File: config.mk
export PLATFORM = ihp-sg13g2
export DESIGN_NAME = dp1m4_row_ctrl
export DESIGN_NICKNAME = d
export VERILOG_FILES = /design/src/rtl/dp1m4_pkg.sv /design/src/rtl/dp1m4_beat_cnt.sv /design/src/rtl/dp1m4_row_ctrl.sv
export SDC_FILE = /design/constraint.sdc
export NUM_CORES = 1
export LEC_CHECK = 0
export ABC_AREA = 0
export BUFFER_PORTS_ARGS = -buffer_cell sg13g2_buf_2
export CORE_ASPECT_RATIO = 2
export CORE_MARGIN = 20
export CORE_UTILIZATION = 55
export CTS_CLUSTER_DIAMETER = 200
export DETAILED_ROUTE_END_ITERATION = 8
export PLACE_DENSITY_LB_ADDON = 0.25
export SLEW_MARGIN = 10
export SYNTH_ARGS = -nofsm -noshare
export SYNTH_HDL_FRONTEND = slang
export SYNTH_SLANG_ARGS = --single-unit
File: constraint.sdc
create_clock -name clk -period 3.29 [get_ports clk]
set_input_delay 0 -clock clk [delete_from_list [all_inputs] [get_ports clk]]
set_output_delay 0 -clock clk [all_outputs]
set_load 0.01 [all_outputs]
File: src/rtl/dp1m4_pkg.sv
// Shared types and default constants for the dp1m4 row controller slice.
package dp1m4_pkg;

    localparam int COL_DEF     = 4;
    localparam int BW_DEF      = 4;
    localparam int PSUM_BW_DEF = 20;
    localparam int NNZ_DEF     = 8;
    localparam int TOTAL_DEF   = 16;
    localparam int CNT_W_DEF   = 8;

    typedef enum logic [2:0] {
        ST_IDLE   = 3'd0,
        ST_LOAD   = 3'd1,
        ST_EXEC   = 3'd2,
        ST_DRAIN  = 3'd3,
        ST_RESULT = 3'd4
    } state_t;

    // Cycles the row pipeline needs to flush after its last activation.
    function automatic int drain_lat(input int c);
        return c + 1;
    endfunction

    localparam int DRAIN_LAT_DEF = COL_DEF + 1;

endpackage

File: src/rtl/dp1m4_beat_cnt.sv
// Saturating up-counter with synchronous clear; at_term flags cnt == term.
module dp1m4_beat_cnt
    import dp1m4_pkg::*;
#(
    parameter int W = CNT_W_DEF
) (
    input  logic         clk,
    input  logic         reset,
    input  logic         clr,
    input  logic         en,
    input  logic [W-1:0] term,
    output logic [W-1:0] cnt,
    output logic         at_term
);

    assign at_term = (cnt == term);

    always_ff @(posedge clk) begin
        if (reset || clr) begin
            cnt <= '0;
        end else if (en && !at_term) begin
            cnt <= cnt + 1'b1;
        end
    end

endmodule

File: src/rtl/dp1m4_row_ctrl.sv
// Sequences weight load, activation streaming, drain and result handoff for one PE row.
// Optional DP1M4_CTRL_PERF_EN adds the stall_cnt performance output.
module dp1m4_row_ctrl
    import dp1m4_pkg::*;
#(
    parameter int col     = COL_DEF,
    parameter int bw      = BW_DEF,
    parameter int psum_bw = PSUM_BW_DEF,
    parameter int nnz     = NNZ_DEF,
    parameter int total   = TOTAL_DEF,
    parameter int CNT_W   = CNT_W_DEF
) (
    input  logic                   clk,
    input  logic                   reset,
    input  logic                   start,
    input  logic [CNT_W-1:0]       num_act,
    output logic                   busy,
    output logic                   done,
    input  logic                   w_valid,
    output logic                   w_ready,
    input  logic [nnz*bw-1:0]      w_data,
    input  logic [total-1:0]       w_mask,
    input  logic                   a_valid,
    output logic                   a_ready,
    input  logic [2*bw-1:0]        a_data,
    input  logic [3:0]             a_idx,
    output logic [nnz*bw-1:0]      row_weights_flat,
    output logic [total-1:0]       row_weight_mask,
    output logic [2*bw-1:0]        row_activation_flat,
    output logic [3:0]             row_activation_index_flat,
    output logic                   row_load,
    output logic                   row_execute,
    output logic                   row_a_select,
    input  logic [col*psum_bw-1:0] row_psum_flat,
    output logic                   res_valid,
    input  logic                   res_ready,
`ifdef DP1M4_CTRL_PERF_EN
    output logic [CNT_W+7:0]       stall_cnt,
`endif
    output logic [col*psum_bw-1:0] res_data
);

    localparam logic [CNT_W-1:0] W_TERM = CNT_W'(col - 1);
    localparam logic [CNT_W-1:0] D_TERM = CNT_W'(drain_lat(col) - 1);

    state_t           state;
    logic [CNT_W-1:0] num_act_q;
    logic [CNT_W-1:0] w_cnt, a_cnt, d_cnt;
    logic             w_at, a_at, d_at;
    logic             start_acc, w_fire, a_fire;
    logic             w_last, a_last, d_last;
    logic             unused_cnt;

    assign busy      = (state != ST_IDLE);
    assign w_ready   = (state == ST_LOAD);
    assign a_ready   = (state == ST_EXEC);
    assign start_acc = (state == ST_IDLE) && start;
    assign w_fire    = w_ready && w_valid;
    assign a_fire    = a_ready && a_valid;

    // Terminal values are "last beat" positions, so counters saturate instead of wrapping.
    assign w_last = w_fire && w_at;
    assign a_last = a_fire && a_at;
    assign d_last = (state == ST_DRAIN) && d_at;

    assign unused_cnt = ^{w_cnt, a_cnt, d_cnt};

    dp1m4_beat_cnt #(.W(CNT_W)) u_w_cnt (
        .clk(clk), .reset(reset), .clr(start_acc), .en(w_fire),
        .term(W_TERM), .cnt(w_cnt), .at_term(w_at)
    );

    dp1m4_beat_cnt #(.W(CNT_W)) u_a_cnt (
        .clk(clk), .reset(reset), .clr(start_acc), .en(a_fire),
        .term(num_act_q - 1'b1), .cnt(a_cnt), .at_term(a_at)
    );

    dp1m4_beat_cnt #(.W(CNT_W)) u_d_cnt (
        .clk(clk), .reset(reset), .clr(start_acc), .en(state == ST_DRAIN),
        .term(D_TERM), .cnt(d_cnt), .at_term(d_at)
    );

`ifdef DP1M4_CTRL_PERF_EN
    logic unused_stall_term;

    dp1m4_beat_cnt #(.W(CNT_W + 8)) u_stall_cnt (
        .clk(clk), .reset(reset), .clr(start_acc),
        .en(((state == ST_LOAD) && !w_valid) || ((state == ST_EXEC) && !a_valid)),
        .term('1), .cnt(stall_cnt), .at_term(unused_stall_term)
    );
`endif

    always_ff @(posedge clk) begin
        if (reset) begin
            state                     <= ST_IDLE;
            num_act_q                 <= '0;
            row_weights_flat          <= '0;
            row_weight_mask           <= '0;
            row_activation_flat       <= '0;
            row_activation_index_flat <= '0;
            row_load                  <= 1'b0;
            row_execute               <= 1'b0;
            row_a_select              <= 1'b0;
            res_valid                 <= 1'b0;
            res_data                  <= '0;
            done                      <= 1'b0;
        end else begin
            done        <= 1'b0;
            row_load    <= 1'b0;
            row_execute <= 1'b0;
            case (state)
                ST_IDLE: begin
                    if (start) begin
                        num_act_q <= num_act;
                        state     <= ST_LOAD;
                    end
                end
                ST_LOAD: begin
                    if (w_valid) begin
                        row_weights_flat <= w_data;
                        row_weight_mask  <= w_mask;
                        row_load         <= 1'b1;
                        row_execute      <= 1'b1;
                        if (w_last) begin
                            state <= (num_act_q == '0) ? ST_DRAIN : ST_EXEC;
                        end
                    end
                end
                ST_EXEC: begin
                    if (a_valid) begin
                        row_activation_flat       <= a_data;
                        row_activation_index_flat <= a_idx;
                        row_execute               <= 1'b1;
                        if (a_last) begin
                            state <= ST_DRAIN;
                        end
                    end
                end
                ST_DRAIN: begin
                    if (d_last) begin
                        res_data  <= row_psum_flat;
                        res_valid <= 1'b1;
                        state     <= ST_RESULT;
                    end
                end
                ST_RESULT: begin
                    if (res_ready) begin
                        res_valid    <= 1'b0;
                        done         <= 1'b1;
                        row_a_select <= ~row_a_select;
                        state        <= ST_IDLE;
                    end
                end
                default: state <= ST_IDLE;
            endcase
        end
    end

endmodule

File: ihp-sg13g2_excerpts/config.mk
# Excerpt of ihp-sg13g2/config.mk
# The design's config.mk overrides what is set with ?=.
export DONT_USE_CELLS += \
sg13g2_lgcp_1 \
sg13g2_sighold \
sg13g2_slgcp_1 \
sg13g2_dfrbp_2
export MIN_ROUTING_LAYER    ?= Metal2
export MAX_ROUTING_LAYER    ?= Metal5
File: ihp-sg13g2_excerpts/tech.lef
# Excerpt of ihp-sg13g2/lef/sg13g2_tech.lef
LAYER Metal2
  TYPE ROUTING ;
  DIRECTION VERTICAL ;
  PITCH 0.48 ;
  WIDTH 0.20 ;
END Metal2
LAYER Metal3
  TYPE ROUTING ;
  DIRECTION HORIZONTAL ;
  PITCH 0.42 ;
  WIDTH 0.20 ;
END Metal3
LAYER Metal4
  TYPE ROUTING ;
  DIRECTION VERTICAL ;
  PITCH 0.48 ;
  WIDTH 0.20 ;
END Metal4
LAYER Metal5
  TYPE ROUTING ;
  DIRECTION HORIZONTAL ;
  PITCH 0.42 ;
  WIDTH 0.20 ;
END Metal5
# Excerpt of ihp-sg13g2/lef/sg13g2_stdcell.lef
SITE CoreSite
  CLASS CORE ;
  SIZE 0.48 BY 3.78 ;
END CoreSite
File: ihp-sg13g2_excerpts/setRC.tcl
# Excerpt of ihp-sg13g2/setRC.tcl
# kohm/um and pF/um, for estimates until the routed wires are extracted.
set_layer_rc -layer Metal2 -resistance 2.53519E-03 -capacitance 1.69121E-04
set_layer_rc -layer Metal3 -resistance 1.54329E-03 -capacitance 1.82832E-04
set_layer_rc -layer Metal4 -resistance 6.31424E-04 -capacitance 1.66454E-04
set_layer_rc -layer Metal5 -resistance 6.84051E-04 -capacitance 8.57431E-05
set_wire_rc -signal -resistance 2.07259E-03 -capacitance 1.73072E-04
set_wire_rc -clock -resistance 2.48603E-03 -capacitance 1.44812E-04
File: ihp-sg13g2_excerpts/cells.lib
/* Parts of the Liberty data used for synthesis and timing (excerpt, values as in the source). It
   holds, for a selection of cell families, the type with the most total area after synthesis. Some
   cells of the worst setup path after layout are included. Delay tables are given for some arcs of
   that path. Everything else is left out. */
/* ihp-sg13g2/lib/sg13g2_stdcell_typ_1p20V_25C.lib */
library (sg13g2_stdcell_typ_1p20V_25C) {
  delay_model : table_lookup;
  capacitive_load_unit (1,pf);
  leakage_power_unit : "1pW";
  time_unit : "1ns";
  voltage_unit : "1V";
  input_threshold_pct_fall : 50;
  input_threshold_pct_rise : 50;
  nom_temperature : 25;
  nom_voltage : 1.2;
  output_threshold_pct_fall : 50;
  output_threshold_pct_rise : 50;
  slew_lower_threshold_pct_fall : 20;
  slew_lower_threshold_pct_rise : 20;
  slew_upper_threshold_pct_fall : 80;
  slew_upper_threshold_pct_rise : 80;
  operating_conditions (sg13g2_stdcell_typ_1p20V_25C) {
    process : 1;
    temperature : 25;
    voltage : 1.2;
  }
  lu_table_template (TIMING_DELAY_7x7ds1) {
    variable_1 : input_net_transition;
    variable_2 : total_output_net_capacitance;
  }
  cell (sg13g2_a21oi_1) {
    area : 9.072;
    cell_leakage_power : 114.477;
    pin (Y) {
      direction : "output";
      function : "!((A1*A2)+B1)";
      timing () {
        related_pin : "A1";
        timing_sense : negative_unate;
        timing_type : combinational;
        cell_rise (TIMING_DELAY_7x7ds1) {
          index_1 ("0.0186, 0.0966, 0.174, 0.3294, 0.6408, 1.263, 2.5074");
          index_2 ("0.001, 0.0234, 0.039, 0.0648, 0.108, 0.18, 0.3");
          values ( \
            "0.0469102, 0.178703, 0.268736, 0.417645, 0.666346, 1.08112, 1.77306", \
            "0.0726478, 0.211162, 0.301619, 0.450773, 0.700058, 1.11469, 1.80719", \
            "0.0867366, 0.238452, 0.33006, 0.479457, 0.728737, 1.14493, 1.8359", \
            "0.104241, 0.286579, 0.384197, 0.536899, 0.787412, 1.20277, 1.8944", \
            "0.123357, 0.362764, 0.476565, 0.644055, 0.90416, 1.32262, 2.015", \
            "0.142695, 0.469674, 0.613915, 0.814119, 1.10644, 1.5496, 2.25152", \
            "0.167298, 0.610371, 0.806202, 1.06678, 1.42268, 1.93598, 2.69387" \
          );
        }
      }
    }
    pin (A1) {
      direction : "input";
      capacitance : 0.00301392;
    }
    pin (A2) {
      direction : "input";
      capacitance : 0.00304949;
    }
    pin (B1) {
      direction : "input";
      capacitance : 0.00287829;
    }
  }
  cell (sg13g2_buf_1) {
    area : 7.2576;
    pin (X) {
      direction : "output";
      function : "A";
      timing () {
        related_pin : "A";
        timing_sense : positive_unate;
        timing_type : combinational;
        cell_rise (TIMING_DELAY_7x7ds1) {
          index_1 ("0.0186, 0.0966, 0.174, 0.3294, 0.6408, 1.263, 2.5074");
          index_2 ("0.001, 0.0234, 0.039, 0.0648, 0.108, 0.18, 0.3");
          values ( \
            "0.0497009, 0.115315, 0.158891, 0.230819, 0.350969, 0.551218, 0.884669", \
            "0.0829743, 0.149228, 0.192875, 0.26469, 0.385024, 0.585176, 0.91895", \
            "0.103788, 0.170779, 0.214343, 0.286279, 0.406452, 0.606907, 0.940268", \
            "0.132908, 0.202704, 0.246186, 0.317797, 0.437829, 0.63809, 0.971759", \
            "0.172056, 0.249008, 0.292117, 0.363637, 0.483223, 0.683356, 1.01661", \
            "0.224761, 0.315172, 0.358203, 0.429152, 0.5489, 0.747993, 1.08054", \
            "0.295565, 0.406667, 0.45348, 0.525325, 0.64542, 0.845755, 1.1786" \
          );
        }
      }
    }
    pin (A) {
      direction : "input";
      capacitance : 0.00226339;
    }
  }
  cell (sg13g2_dfrbpq_1) {
    area : 48.9888;
    cell_leakage_power : 510.516;
    pin (Q) {
      direction : "output";
      function : "IQ";
    }
    pin (CLK) {
      direction : "input";
      capacitance : 0.00276968;
    }
    pin (D) {
      direction : "input";
      capacitance : 0.00141962;
    }
    pin (RESET_B) {
      direction : "input";
      capacitance : 0.00508666;
    }
    ff (IQ,IQN) {
      clear : "RESET_B'";
      clocked_on : "CLK";
      next_state : "D";
    }
  }
  cell (sg13g2_nand2_1) {
    area : 7.2576;
    cell_leakage_power : 81.2456;
    pin (Y) {
      direction : "output";
      function : "!(A*B)";
      timing () {
        related_pin : "B";
        timing_sense : negative_unate;
        timing_type : combinational;
        cell_fall (TIMING_DELAY_7x7ds1) {
          index_1 ("0.0186, 0.0966, 0.174, 0.3294, 0.6408, 1.263, 2.5074");
          index_2 ("0.001, 0.0234, 0.039, 0.0648, 0.108, 0.18, 0.3");
          values ( \
            "0.0350609, 0.128175, 0.191859, 0.297118, 0.473446, 0.766725, 1.25585", \
            "0.0596944, 0.16506, 0.229528, 0.335047, 0.5114, 0.805367, 1.2942", \
            "0.0739712, 0.196359, 0.264002, 0.370969, 0.547623, 0.84148, 1.33094", \
            "0.0923331, 0.247586, 0.323694, 0.43819, 0.618674, 0.913244, 1.40263", \
            "0.116725, 0.327295, 0.421046, 0.55329, 0.750662, 1.05624, 1.54838", \
            "0.151386, 0.445147, 0.56843, 0.735453, 0.970356, 1.31214, 1.83084", \
            "0.202186, 0.606791, 0.781096, 1.00635, 1.30755, 1.72415, 2.31785" \
          );
        }
      }
    }
    pin (A) {
      direction : "input";
      capacitance : 0.00288593;
    }
    pin (B) {
      direction : "input";
      capacitance : 0.00297812;
    }
  }
}
* The excerpt's cells in the synthesized netlist
** Cells by type
- dfrbpq_1 :: number 180, area 8818.0 um2
- nand2_1 :: number 314, area 2278.9 um2
- a21oi_1 :: number 156, area 1415.2 um2
- buf_1 :: number 54, area 391.9 um2
- types not in the excerpt (29) :: number 153, area 1696.5 um2
- total :: number 857, area 14600.5 um2

* Worst setup path after layout, arc by arc
With extracted wires. A load is pins plus wire; the timer also models wire resistance, so a delay can differ from the table's value at that load.
** Start of the path
- Path kind :: register to register
- Launch clock arrival :: 0.3613 ns
** Arc by arc
- dfrbpq_1 :: timing arc CLK -> Q, transitions rise -> fall, input wire delay 0.0000 ns, input slew 0.0272 ns, fanout 4, load 0.0243 pF, arc delay 0.2152 ns
- nor4_1 :: timing arc B -> Y, transitions fall -> rise, input wire delay 0.0001 ns, input slew 0.0804 ns, fanout 2, load 0.0118 pF, arc delay 0.2595 ns
- nand2_1 :: timing arc B -> Y, transitions rise -> fall, input wire delay 0.0001 ns, input slew 0.2477 ns, fanout 3, load 0.0152 pF, arc delay 0.1704 ns
- nor2_1 :: timing arc B -> Y, transitions fall -> rise, input wire delay 0.0001 ns, input slew 0.1316 ns, fanout 8, load 0.0456 pF, arc delay 0.3460 ns
- buf_1 :: timing arc A -> X, transitions rise -> rise, input wire delay 0.0014 ns, input slew 0.3840 ns, fanout 7, load 0.0381 pF, arc delay 0.2512 ns
- buf_1 :: timing arc A -> X, transitions rise -> rise, input wire delay 0.0010 ns, input slew 0.1618 ns, fanout 8, load 0.0428 pF, arc delay 0.2211 ns
- buf_1 :: timing arc A -> X, transitions rise -> rise, input wire delay 0.0006 ns, input slew 0.1798 ns, fanout 7, load 0.0372 pF, arc delay 0.2101 ns
- nand2_1 :: timing arc B -> Y, transitions rise -> fall, input wire delay 0.0004 ns, input slew 0.1573 ns, fanout 1, load 0.0084 pF, arc delay 0.1102 ns
- a21oi_1 :: timing arc A1 -> Y, transitions fall -> rise, input wire delay 0.0001 ns, input slew 0.0726 ns, fanout 1, load 0.0096 pF, arc delay 0.1169 ns
** End of the path
- Data arrival time :: 2.2659 ns
- Data required time :: 3.5233 ns
- Path slack :: 1.2574 ns

==> flow_metrics.py <==
metrics = {
    "clock_network": {
        "cts-resized-gates": 0,
        "clockBufferDepth": 3,
        "clock_latency_ps": 380,
        "clock-root-buffer": "buf_8",
        "htreeDepth": 5,
        "cts_setup_buffers": 0,
        "clock-sinks": 180,
        "cts_tree": "done",
        "cts_buffers": 49,
        "cts.reportedPaths.clkPinSlew_ps": 30,
    },
    "final_layout": {
        "area_delta_synth_final_pct": 55.4,
        "drive_gt1_share_pct": 23.8,
        "final_cell_area_um2": 22700,
        "final_cell_mix": "nand2_1, buf_2, dfrbpq_1, tiehi, a21oi_1",
        "finalNetCount": 1705,
        "diodes": 0,
        "layout_commonest_cell": "nand2_1",
    },
    "synth": {
        "postSynthCellCount": 857,
        "syn_area_um2": 14600,
        "seq_area_frac_synth_pct": 60.4,
        "synth_compound_area_share_pct": 11.6,
        "synth_ff_type": "dfrbpq_1",
        "synth.area.mux_share_pct": 0.261,
        "yosys.area_share.simple_pct": 21.6,
        "syn_avg_cell_area_um2": 17.0,
        "yosysTopAreaCell": "dfrbpq_1",
        "synth_xor_area_share_pct": 2.09,
        "ys_types": 33,
        "synth_comb_area_leader": "simple AND/OR/NAND/NOR gates",
        "yosys_warnings": 1,
        "netlist.area_leader.share_pct": 60.4,
        "synth_area_leaders": "dfrbpq_1, nand2_1, a21oi_1",
        "synth.ff_latch_count": 180,
    },
    "global_route": {
        "grt_max_degree": 17,
        "grt_pass1_vias": 8781,
        "grt_pass1_wl_um": 70900,
        "grt_overflow": 0,
        "antenna_found_initial": 0,
        "grtUsageTotal_pct": 15.4,
    },
    "placement": {
        "routabilityCongestion": 0.614,
        "postPlaceCellArea_um2": 18600,
        "port_buffers": 301,
        "dp_hpwl_um": 28500,
    },
    "worst_hold_path": {
        "hp-class": "primary input to flip-flop",
        "hold_end": "num_act_q[5]",
        "min-delay-start": "start",
        "whs_path_depth": 5,
    },
    "critical_path": {
        "cp_slowest_stage_delay_ps": 350,
        "critPathCaptureType": "flip-flop",
        "crit_path_start_kind": "flip-flop",
        "crit_path_cell_trace": "nor4_1 > nand2_1 > nor2_1 > buf_1 > buf_1 > buf_1 > nand2_1 > a21oi_1",
        "cp_common_cell": "buf_1",
        "reg2reg_depth": 8,
        "critPathLaunch": "u_d_cnt.cnt[0]",
        "cp_max_fo": 8,
        "worstPathRequired_ps": 3520,
        "rr_startpoint": "u_d_cnt.cnt[0]",
        "cp_slowest_cell": "nor2_1",
        "reg2reg_slack_ps": 1260,
        "cp_data_arrival_time_ps": 2270,
        "critical_path_class": "flip-flop to flip-flop",
        "r2r-end": "res_data[71]",
    },
    "timing": {
        "finalHoldViolCount": 0,
        "layout_worst_path_cycle_share_pct": 61.8,
        "worst_slew_pin_slew_ps": 384,
        "drv_fanout": 1,
        "clock.fmax_mhz": 492,
        "layout_min_cycle_time_ps": 2030,
        "final_max_slew_viol_count": 0,
        "setup_viol": 0,
        "rsz0062_at_grt": "false",
        "tns_ps": 0,
        "relSlewSlack_pct": 84.7,
        "holdWs_ps": 112,
        "finClkSkew_ps": 15.7,
    },
    "die": {
        "fp.dieW_um": 155,
        "nWellTaps": 0,
        "start_util_pct": 56.1,
        "num_io_pins": 302,
        "die_h_um": 270,
        "core-area_um2": 26000,
        "row_count": 60,
        "fp.dieArea_um2": 42000,
    },
    "routing": {
        "dr.max_layer_used": "Metal5",
        "dr.pass1.iters": 5,
        "drt-total-wl_um": 48300,
        "wl_metal3_um": 20900,
        "initialDrtViolationCount": 721,
        "detail_route.wirelength.metal2_um": 23400,
        "detail-route-antenna-nets": 0,
        "drc": 0,
        "viasPerCell": 5.80,
        "wl_metal4_um": 3850,
        "vias": 9053,
        "wire_per_inst_um": 30.9,
    },
    "power_and_ir_drop": {
        "powerDensity_nw_per_um2": 257,
        "peakVddDrop_v": 0.00449,
        "leakagePower_uw": 0.425,
    },
    "flow_run": {
        "max-cap-violations": 0,
    },
    "run_status": {
        "violations": "max-fanout violations",
        "status": "complete, but fails checks",
    },
}
cells by family after synthesis:
family / after synthesis
flops: 180
simple gates: 402
mux: 2
xor+xnor: 21
buf+inv: 72
compound gates: 179
other cells: 1
power by group:
group / switching, uW / total (uW) / internal, uW
Sequential: 36.6 / 3100 / 3060
Clock: 757 / 2210 / 1450
Combinational: 266 / 517 / 251
repair_timing:
action	4_1_cts	5_1_grt
endpoints found under the hold margin	156	0
hold buffers	153	0
endpoints found under the setup margin	0	0
registers in the layout (all words and copies together), names as in the netlist, 8 cells and up:
signal / count
res_data: 80
row_weights_flat: 32
row_weight_mask: 16
num_act_q: 8
row_activation_flat: 8
u_a_cnt.cnt: 8
u_d_cnt.cnt: 8
u_w_cnt.cnt: 8
worst max path at each step:
stage	to	slack [ps]
final	res_data[71]	1260
after global routing	res_data[71]	1170
after CTS	res_data[75]	1430
after detailed placement	res_data[75]	1480
after global placement	res_data[72]	1550
after floorplan	state[0]	1920
worst max-delay path, delay by kind of cell (launching register included):
kind | cells | cell delay (ps)
simple gates | 4 | 890
compound gates | 1 | 120
buf+inv | 3 | 680
flops | 1 | 220
synthesized netlist by cell type, types with 6 or more instances:
master	instances
a21oi_2	9
xnor2_1	9
or3_2	9
o21ai_1	10
nand2_1	314
nand3_1	8
nand4_1	7
nor2b_1	6
buf_1	54
and2_1	8
nor2_1	25
nand2b_1	6
nor3_1	6
xor2_1	12
a21oi_1	156
dfrbpq_1	180
inv_1	8
buf_2	7
layer usage:
layer   GRT usage (%)  vias up
Metal4           1.46       18
Metal2           40.3     4314
Metal3           22.1      551
Metal5              0        -
Metal1              -     4170
per-stage QoR:
stage | utilization (%) | cells | total power [uW] | worst slack (ps)
6_report | 87.2 | 1561 | 5830 | 1260
5_1_grt | 87.2 | 1561 | 5960 | 1170
4_1_cts | 87.2 | 1561 | 5750 | 1430
3_5_place_dp | 71.6 | 1347 | 3480 | 1480
3_3_place_gp | 71.6 | 1347 | 3470 | 1550
2_1_floorplan | - | 1036 | 3320 | 1920
final cells by class:
cell class,count,area [um2]
clock inverters,12,65.3
flip-flops and latches,180,8820
multi-input cells,604,5190
fillers,774,3320
tie cells,180,1310
repair buffers,528,5770
clock buffers,49,1500
inverters,8,43.5
Power figures use the tool's default switching activity.
